==> src/rtl/serial_add_ctrl_if.sv <==
// rtl/serial_add_ctrl_if.sv - start/operand/result bundle for the bit-serial adder sequencer
interface serial_add_ctrl_if #(
  parameter int WIDTH = 4
);
  logic             start;
  logic [WIDTH-1:0] a_in;
  logic [WIDTH-1:0] b_in;
  logic             busy;
  logic             ser_shift;
  logic             ser_bit;
  logic [WIDTH-1:0] sum;
  logic             cout;
  logic             done;

  modport master (
    output start, a_in, b_in,
    input  busy, ser_shift, ser_bit, sum, cout, done
  );

  modport slave (
    input  start, a_in, b_in,
    output busy, ser_shift, ser_bit, sum, cout, done
  );
endinterface

==> src/rtl/serial_add_ctrl.sv <==
// rtl/serial_add_ctrl.sv - bit-serial adder sequencer, LSB-first through one full-adder slice
module serial_add_ctrl #(
  parameter int WIDTH = 4
) (
  input  logic             clk,
  input  logic             reset,
  serial_add_ctrl_if.slave bus
);
  localparam int CW = $clog2(WIDTH + 1);

  typedef enum logic [1:0] {IDLE, SHIFT, DONE} state_t;

  state_t           state, state_next;
  logic [WIDTH-1:0] a_reg, b_reg, acc, sum_q;
  logic             carry, cout_q;
  logic [CW-1:0]    count;
  logic             s, carry_next, last, accept;
  logic             busy_c, ser_shift_c, done_c;

  assign s          = a_reg[0] ^ b_reg[0] ^ carry;
  assign carry_next = (a_reg[0] & b_reg[0]) | (a_reg[0] & carry) | (b_reg[0] & carry);
  assign last       = (count == CW'(WIDTH - 1));
  // DONE accepts a new start just like IDLE, giving back-to-back operation
  assign accept     = (state != SHIFT) && bus.start;

  always_ff @(posedge clk) begin
    if (reset) state <= IDLE;
    else       state <= state_next;
  end

  always_comb begin
    state_next  = state;
    busy_c      = 1'b0;
    ser_shift_c = 1'b0;
    done_c      = 1'b0;
    case (state)
      IDLE: begin
        if (bus.start) state_next = SHIFT;
      end
      SHIFT: begin
        busy_c      = 1'b1;
        ser_shift_c = 1'b1;
        if (last) state_next = DONE;
      end
      DONE: begin
        done_c     = 1'b1;
        state_next = bus.start ? SHIFT : IDLE;
      end
      default: state_next = IDLE;
    endcase
  end

  always_ff @(posedge clk) begin
    if (reset) begin
      a_reg  <= '0;
      b_reg  <= '0;
      acc    <= '0;
      carry  <= 1'b0;
      count  <= '0;
      sum_q  <= '0;
      cout_q <= 1'b0;
    end else if (accept) begin
      a_reg <= bus.a_in;
      b_reg <= bus.b_in;
      acc   <= '0;
      carry <= 1'b0;
      count <= '0;
    end else if (state == SHIFT) begin
      carry <= carry_next;
      a_reg <= {1'b0, a_reg[WIDTH-1:1]};
      b_reg <= {1'b0, b_reg[WIDTH-1:1]};
      acc   <= {s, acc[WIDTH-1:1]};
      count <= count + 1'b1;
      if (last) begin
        sum_q  <= {s, acc[WIDTH-1:1]};
        cout_q <= carry_next;
      end
    end
  end

  assign bus.busy      = busy_c;
  assign bus.ser_shift = ser_shift_c;
  assign bus.done      = done_c;
  assign bus.ser_bit   = s;
  assign bus.sum       = sum_q;
  assign bus.cout      = cout_q;
endmodule

==> src/flat_wrapper.sv <==
// flat-port wrapper written by rule: the top's interface ports become plain ports
module serial_add_ctrl_flat 
#(
  parameter int WIDTH = 4
)
  (clk, reset, bus_start, bus_a_in, bus_b_in, bus_busy, bus_ser_shift, bus_ser_bit, bus_sum, bus_cout, bus_done);
  serial_add_ctrl_if #(.WIDTH(WIDTH)) bus_i ();
  input  logic clk;
  input  logic reset;
  input wire logic [$bits(bus_i.start)-1:0] bus_start;
  input wire logic [$bits(bus_i.a_in)-1:0] bus_a_in;
  input wire logic [$bits(bus_i.b_in)-1:0] bus_b_in;
  output wire logic [$bits(bus_i.busy)-1:0] bus_busy;
  output wire logic [$bits(bus_i.ser_shift)-1:0] bus_ser_shift;
  output wire logic [$bits(bus_i.ser_bit)-1:0] bus_ser_bit;
  output wire logic [$bits(bus_i.sum)-1:0] bus_sum;
  output wire logic [$bits(bus_i.cout)-1:0] bus_cout;
  output wire logic [$bits(bus_i.done)-1:0] bus_done;
  assign bus_i.start = bus_start;
  assign bus_i.a_in = bus_a_in;
  assign bus_i.b_in = bus_b_in;
  assign bus_busy = bus_i.busy;
  assign bus_ser_shift = bus_i.ser_shift;
  assign bus_ser_bit = bus_i.ser_bit;
  assign bus_sum = bus_i.sum;
  assign bus_cout = bus_i.cout;
  assign bus_done = bus_i.done;
  serial_add_ctrl #(.WIDTH(WIDTH)) u_core (.clk(clk), .reset(reset), .bus(bus_i));
endmodule
==> config.mk <==
export PLATFORM = asap7
export DESIGN_NAME = serial_add_ctrl_flat
export DESIGN_NICKNAME = d
export VERILOG_FILES = /design/src/rtl/serial_add_ctrl_if.sv /design/src/rtl/serial_add_ctrl.sv /design/src/flat_wrapper.sv
export SDC_FILE = /design/constraint.sdc
export NUM_CORES = 1
export LEC_CHECK = 0
export BUFFER_PORTS_ARGS = -buffer_cell BUFx2_ASAP7_75t_R
export CAP_MARGIN = 0
export CORE_MARGIN = 1
export CORE_UTILIZATION = 50
export CORNER = TC
export CTS_CLUSTER_DIAMETER = 25
export CTS_CLUSTER_SIZE = 40
export DETAILED_ROUTE_END_ITERATION = 10
export PLACE_DENSITY_LB_ADDON = 0.05
export SLEW_MARGIN = 40
export SYNTH_ARGS = -nofsm -noshare
export SYNTH_HDL_FRONTEND = slang
export SYNTH_SLANG_ARGS = --single-unit
==> constraint.sdc <==
# times in ps, capacitances in fF
create_clock -name clk -period 210 [get_ports clk]
set_clock_uncertainty 15 [all_clocks]
set_input_delay 31.5 -clock clk [delete_from_list [all_inputs] [get_ports clk]]
set_output_delay 31.5 -clock clk [all_outputs]
set_load 2 [all_outputs]
==> run summary, run 1 <==
total CTS buffers -> 3
Seq/Total Area, Yosys -> 39.4%
Final Slew Violations -> 0
post-synthesis async set-or-reset flop share -> 0%
CTS Root Cell -> BUFx2
top cells by count, synth -> 24 x INVx1, 22 x DFFHQNx1, 8 x NOR2x1
Critical Path Source -> u_core.b_reg[0]$_SDFFE_PP0P_
hold path startpoint -> reset
ys flop type -> DFFHQNx1
first-pass GRT wire length -> 485 um
IO buf count -> 19
vias in the first global route -> 1149
clock-pin slew on the worst setup and hold paths -> 36 ps
warnings from Yosys -> 1
drt wl/cell -> 1.52 um
WS Path Type -> reg2out
library cells used by synthesis -> 25
endpoint class of the critical path -> output port
critical path startpoint category -> flop
final hold vios -> 0
Worst-Skew Late Latency -> 48 ps
unrepaired setup endpoints after global routing -> true
crit path max fanout -> 2
post-synthesis register bit count -> 22
TritonRoute pass-1 iters -> 4
DIE AREA -> 59.4 um^2
area taken by multi-input logic gates -> 8.02 um^2
most instantiated library cell after synthesis -> INVx1
Hold Crit Class -> in2reg
Core Box Area -> 30.6 um^2
Cells after Synth -> 124
share of layout cells above drive strength 1 -> 43.0%
Final setup viols -> 10
Mapped Area -> 16.3 um^2
nets -> 172
pin count of the biggest net entering global routing -> 19
CP required -> 164 ps
DR top layer -> M5
Leakage -> 19.6 nW
M4 routed WL -> 29 um
Synth area leaders -> DFFHQNx1 39%, AOI211x1 6.5%, INVx1 6.5%, AO221x1 5.4%, AND4x1 4.4%
critical path arrival -> 217 ps
final worst path period need -> 264 ps
fin util -> 68.9%
post-synth top area cell -> DFFHQNx1
Max VDD drop -> 0.00725 V
power per cell area -> 11500 nW/um^2
setup TNS -> -133 ps
min setup slack post-route -> -53.8 ps
Register Area -> 6.42 um^2
Synthesized Nets -> 136
Max Cap Violations -> 0
reg2reg start -> u_core.b_reg[0]$_SDFFE_PP0P_
n_diodes -> 0
H-tree Lvls -> 1
Final GP Congestion -> 0.460
routed wl M3 -> 141 um
Die X -> 7.70 um
failing checks -> setup timing
area grow syn2layout -> 29.6%
gr ovfl total -> 0
worst-margin pin slew -> 106 ps
wl on M2 -> 122 um
post-route ant nets -> 0
fmax -> 3790 MHz
slew margin rel. -> 67.0%
Via density -> 6.21
CTS tree -> done
Max clock buf depth -> 2
IO Count -> 20
clock sinks -> 22
Final period util -> 126%
pre-CTS WS -> -13.5 ps
Detail Placement HPWL -> 208 um
Fill cells -> 162
cell row count -> 20
Die Height -> 7.70 um
via count -> 1229
WL final -> 301 um
starting density of the core -> 53.1%
initial drt markers -> 36
gr usage total -> 6.38%
Synth top area share -> 39.4%
drt drc -> 0
Mean Syn Cell Area -> 0.131 um^2
status -> finished with violations
repair_timing:
item	CTS	global route
hold buffers	1	0
setup buffers	6	3
endpoints found under the setup margin	5	22
resized for setup	16	11
pin swaps	3	10
hold endpoints to repair	5	0
gates cloned	0	1
worst max-delay path, stage by stage, from the launching register on:
cell      delay, ps
DFFHQNx1         63
INVx2            14
FAx1             50
INVx1            20
BUFx3            22
final timing paths:
path | endpoint | slack [ps] | depth (start not counted)
max | bus_ser_bit | -54 | 4
min | u_core.bus.sum[3]$_SDFFE_PP0P_ | 13 | 4
max reg2reg | u_core.acc[3]$_SDFFE_PP0P_ | -12 | 5
min reg2reg | u_core.bus.sum[3]$_SDFFE_PP0P_ | 42 | 1
power breakdown:
part	total (mW)	leakage (nW)	internal, mW	switching, mW
registers	0.135	4.89	0.131	0.00421
logic	0.0561	14.5	0.0309	0.0252
clock network	0.0506	0.205	0.0150	0.0356
total	0.242	19.6	0.177	0.0651
area by class of cell:
type,count,share of cell area [%]
multi-input cells,65,38.0
well taps,40,5.53
clock buffers,3,1.04
flip-flops and latches,22,30.4
repair buffers,42,19.2
inverters,26,5.74
through the flow:
stage	total power [mW]	area, um^2	cells	hold WS (ps)
CTS	0.242	20.3	196	12.2
floorplan	0.178	16.3	124	35.4
global placement	0.190	19.0	186	43.3
finish	0.242	21.1	198	13.4
global route	0.249	21.1	198	12.2
detailed placement	0.190	19.0	186	43.3
routing by layer:
layer	global-route usage, %	vias to the layer above
M1	-	500
M3	11.9	73
M6	0	0
M4	2.24	13
M2	15.1	643
M7	0	-
M5	1.93	0
cells by family after synthesis:
group	Yosys count	synth area share, %
adders and majority gates	1	1.25
and+or+nand+nor	35	20.9
AOI/OAI and AO/OA	29	24.1
buffers and inverters	37	14.3
DFF	22	39.4
layout by cell type, fill, tap and decap left out, drive strengths merged, types with 4 or more instances in the layout:
cell,instances
DFFHQN,22
AND2,4
BUF,45
OR3,5
NOR2,8
OA211,6
AND4,7
AOI211,6
AO221,6
AND5,5
AO21,7
INV,26
Power figures use the tool's default switching activity.
==> run 2: changes to the inputs <==
--- a/config.mk
+++ b/config.mk
@@ -14,7 +14,9 @@
 export CTS_CLUSTER_SIZE = 40
 export DETAILED_ROUTE_END_ITERATION = 10
 export PLACE_DENSITY_LB_ADDON = 0.05
+export SETUP_SLACK_MARGIN = 10.0
 export SLEW_MARGIN = 40
 export SYNTH_ARGS = -nofsm -noshare
 export SYNTH_HDL_FRONTEND = slang
 export SYNTH_SLANG_ARGS = --single-unit
+export TNS_END_PERCENT = 10
==> run summary, run 2 (synthesis gave the netlist of run 1 again) <==
net switching power -> 0.0648 mW
status -> finished with violations
Leakage -> 17.5 nW
WL final -> 285 um
failing checks -> setup timing
Finished Layout Cells -> 193
area grow syn2layout -> 22.7%
wl on M2 -> 124 um
nets -> 167
Critical Path Source -> u_core.b_reg[0]$_SDFFE_PP0P_
share of layout cells above drive strength 1 -> 39.2%
n_diodes -> 0
starting density of the core -> 53.1%
combinational share of power -> 22.3%
pin count of the biggest net entering global routing -> 20
Die Height -> 7.70 um
drt wl/cell -> 1.48 um
R2R Setup Slk -> -12 ps
Max Cap Violations -> 0
routed wl M3 -> 129 um
reg-to-reg endpoint -> u_core.acc[3]$_SDFFE_PP0P_
crit path max fanout -> 2
Sw Share -> 27.0%
Max VDD drop -> 0.00710 V
clock sinks -> 22
CTS tree -> done
power per cell area -> 12000 nW/um^2
Cell Int Power -> 0.175 mW
critical path arrival -> 217 ps
clock-pin slew on the worst setup and hold paths -> 36 ps
via count -> 1168
reg2reg start -> u_core.b_reg[0]$_SDFFE_PP0P_
Worst-Skew Late Latency -> 48 ps
reg2reg path depth -> 5
CP cell instances -> INVx2 > FAx1 > INVx1 > BUFx3
fmax -> 3790 MHz
Via density -> 6.05
first-pass GRT wire length -> 461 um
Hold Crit Class -> in2reg
IO Count -> 20
slew margin rel. -> 67.9%
critical path startpoint category -> flop
share of power burned in registers -> 56.4%
final worst path period need -> 264 ps
Worst path max stage delay -> 63 ps
endpoint class of the critical path -> output port
H-tree Lvls -> 1
Detail Placement HPWL -> 208 um
drt drc -> 0
Worst Setup EP -> bus_ser_bit
post-route ant nets -> 0
Core Box Area -> 30.6 um^2
Max clock buf depth -> 2
Final GP Congestion -> 0.460
gr ovfl total -> 0
Fill cells -> 165
initial drt markers -> 49
placed cells -> 186
Die X -> 7.70 um
hold_ws -> 11.9 ps
Clock power frac -> 21.3%
gr usage total -> 6.07%
total CTS buffers -> 3
min setup slack post-route -> -53.9 ps
final hold vios -> 0
Final Slew Violations -> 0
unrepaired setup endpoints after global routing -> true
CTS Root Cell -> BUFx2
WS Path Type -> reg2out
cell row count -> 20
most frequent cells in the layout -> 22 x INVx1, 22 x DFFHQNx1, 19 x BUFx2
worst-margin pin slew -> 103 ps
TritonRoute pass-1 iters -> 4
DIE AREA -> 59.4 um^2
vias in the first global route -> 1096
fin util -> 65.2%
Final period util -> 126%
CP required -> 164 ps
M4 routed WL -> 22 um
DR top layer -> M5
IO buf count -> 19
Slowest-stage cell, CP -> DFFHQNx1
Final setup viols -> 5
## run 2: cell types whose count changed in the layout (fill, tap and decap cells not counted), sizes merged
cell / before / now
BUF: 45 / 40
## run 2: layout make-up
class	instances	area (um^2)	area share, %
clock buffers	3	0.219	1.10
multi-input cells	65	7.65	38.3
well taps	40	1.17	5.84
inverters	26	1.21	6.06
repair buffers	37	3.30	16.5
flip-flops and latches	22	6.42	32.1
## run 2: critical path, delay by kind of cell (launching register included)
family,cells,cell delay [ps]
flops,1,63
buf+inv,3,57
fa+ha+maj,1,50
## run 2: timing repair
action,in CTS,in global routing
pin swaps,1,7
hold buffers,1,0
hold endpoints to repair,5,0
setup endpoints to repair,8,23
setup buffers,0,3
resized for setup,9,6
## run 2: worst min-delay path by stage
stage	start	end	cells after the start
after global routing	bus_b_in[3]	u_core.b_reg[3]$_SDFFE_PP0P_	4
after CTS	reset	u_core.bus.sum[2]$_SDFFE_PP0P_	4
after detailed placement	u_core.bus.sum[3]$_SDFFE_PP0P_	u_core.bus.sum[3]$_SDFFE_PP0P_	1
after global placement	u_core.bus.sum[1]$_SDFFE_PP0P_	u_core.bus.sum[1]$_SDFFE_PP0P_	1
after floorplan	reset	u_core.bus.cout$_SDFFE_PP0P_	2
final	reset	u_core.bus.sum[3]$_SDFFE_PP0P_	4
## run 2: power groups by stage
stage / Sequential, mW / Clock, mW / Combinational (mW)
finish: 0.135 / 0.0511 / 0.0534
global route: 0.135 / 0.0552 / 0.0559
CTS: 0.135 / 0.0522 / 0.0518
detailed placement: 0.141 / 0 / 0.0499
global placement: 0.140 / 0 / 0.0495
floorplan: 0.140 / 0 / 0.0375
## run 2: per-layer routing
| metal | vias to the layer above | global-route usage (%) |
|---|---|---|
| M5 | 0 | 1.93 |
| M3 | 55 | 10.7 |
| M4 | 12 | 2.17 |
| M7 | - | 0 |
| M1 | 490 | - |
| M6 | 0 | 0 |
| M2 | 611 | 15.1 |
## run 2: per-stage QoR
stage / setup WS [ps] / power, mW / instance area (um^2) / setup TNS [ps]
2_1_floorplan: -16.7 / 0.178 / 16.3 / -18.8
3_3_place_gp: -12.2 / 0.190 / 19.0 / -13.6
3_5_place_dp: -13.5 / 0.190 / 19.0 / -14.7
4_1_cts: -58.9 / 0.239 / 19.5 / -161
5_1_grt: -70.4 / 0.246 / 20.0 / -212
6_report: -53.9 / 0.240 / 20.0 / -145
==> run 3: changes to the inputs <==
--- a/config.mk
+++ b/config.mk
@@ -7,8 +7,7 @@
 export LEC_CHECK = 0
 export BUFFER_PORTS_ARGS = -buffer_cell BUFx2_ASAP7_75t_R
 export CAP_MARGIN = 0
-export CORE_MARGIN = 1
-export CORE_UTILIZATION = 50
+export CORE_UTILIZATION = 56
 export CORNER = TC
 export CTS_CLUSTER_DIAMETER = 25
 export CTS_CLUSTER_SIZE = 40
==> constraint.sdc (replaced) <==
# times in ps, capacitances in fF
create_clock -name clk -period 259 [get_ports clk]
set_clock_uncertainty 15 [all_clocks]
set_input_delay 38.85 -clock clk [delete_from_list [all_inputs] [get_ports clk]]
set_output_delay 38.85 -clock clk [all_outputs]
set_load 2 [all_outputs]
==> run summary, run 3 (synthesis gave the netlist of run 1 again) <==
Final GP Congestion -> 0.475
Pwr Total -> 0.190 mW
CTS tree -> done
Die Height -> 7.39 um
Leakage -> 16.2 nW
unrepaired setup endpoints after global routing -> true
drt drc -> 0
Max Cap Violations -> 0
Hold Crit Class -> in2reg
critical path arrival -> 223 ps
starting density of the core -> 59.3%
nets -> 159
Final period util -> 107%
pre-CTS WS -> 29.7 ps
drt wl/cell -> 1.56 um
worst-margin pin slew -> 111 ps
Final setup viols -> 1
post-route ant nets -> 0
Fill cells -> 151
IO buf count -> 19
failing checks -> setup timing
via count -> 1168
Max clock buf depth -> 2
slew margin rel. -> 65.2%
clock sinks -> 22
cell row count -> 19
Detail Placement HPWL -> 203 um
gr usage total -> 6.98%
final worst path period need -> 277 ps
Via density -> 6.38
IO Count -> 20
min setup slack post-route -> -17.9 ps
total CTS buffers -> 3
crit path max fanout -> 2
n_diodes -> 0
CP required -> 205 ps
setup TNS -> -17.9 ps
Max VDD drop -> 0.00459 V
gr ovfl total -> 0
first-pass GRT wire length -> 475 um
Die X -> 7.39 um
final hold vios -> 0
WL final -> 286 um
area grow syn2layout -> 17.4%
fmax -> 3610 MHz
pin count of the biggest net entering global routing -> 20
DIE AREA -> 54.6 um^2
vias in the first global route -> 1143
power per cell area -> 9950 nW/um^2
TritonRoute pass-1 iters -> 4
critical path startpoint category -> flop
CTS Root Cell -> BUFx2
endpoint class of the critical path -> output port
most frequent cells in the layout -> 22 x INVx1, 22 x DFFHQNx1, 19 x BUFx2
H-tree Lvls -> 1
clock-pin slew on the worst setup and hold paths -> 36 ps
Final Slew Violations -> 0
WS Path Type -> reg2out
initial drt markers -> 42
Worst-Skew Late Latency -> 47 ps
Core Box Area -> 27.4 um^2
share of layout cells above drive strength 1 -> 35.2%
status -> finished with violations
-- run 3: cell types whose count changed in the layout (fill, tap and decap cells not counted), sizes merged --
cell,change
BUF,-8
-- run 3: metrics by stage --
stage          util, %  area (um^2)  instances  hold slack (ps)
6_report          69.6         19.1        183             7.89
5_1_grt           69.6         19.1        183             8.39
4_1_cts           69.3         19.0        183             8.77
3_5_place_dp      66.5         18.2        177             43.6
3_3_place_gp      66.5         18.2        177             43.5
2_1_floorplan        -         16.3        124             41.4
-- run 3: path summary, 6_finish.rpt --
path | cells after the start | startpoint | end | slack, ps
worst min-delay path | 3 | reset | u_core.bus.sum[3]$_SDFFE_PP0P_ | 8
worst min register to register | 1 | u_core.bus.cout$_SDFFE_PP0P_ | u_core.bus.cout$_SDFFE_PP0P_ | 43
worst max-delay path | 4 | u_core.b_reg[0]$_SDFFE_PP0P_ | bus_ser_bit | -18
worst max register to register | 5 | u_core.b_reg[0]$_SDFFE_PP0P_ | u_core.acc[3]$_SDFFE_PP0P_ | 29
-- run 3: per-layer routing --
metal  wire length, um  vias up  global-route usage (%)
M1                   -      474                       -
M2                 106      608                    14.9
M3                 141       73                    14.7
M4                  31       13                    2.55
M5                   7        0                    1.79
M6                   0        0                       0
M7                   0        -                       0
-- run 3: repair_timing --
action                                  4_1_cts  5_1_grt
hold endpoints to repair                      6        0
hold buffers                                  1        0
pin swaps                                     2        0
resized for setup                            11        3
setup buffers                                 2        0
endpoints found under the setup margin        4        4
-- run 3: area by class of cell --
type	instances	area, um^2	share of cell area, %
clock buffers	3	0.219	1.15
inverters	26	1.24	6.49
multi-input cells	65	7.64	40.0
flip-flops and latches	22	6.42	33.6
well taps	38	1.11	5.80
repair buffers	29	2.48	13.0
-- run 3: report_power, final --
part | switching (mW) | total [mW] | internal, mW
Combinational | 0.0191 | 0.0390 | 0.0199
Sequential | 0.00363 | 0.110 | 0.106
Clock | 0.0290 | 0.0412 | 0.0122
Total | 0.0518 | 0.190 | 0.138
-- run 3: worst max-delay path: stages (launching register included) --
cell and delay, ps:
DFFHQNx1 60, INVx1 19, FAx1 54, INVx1 20, BUFx3 23
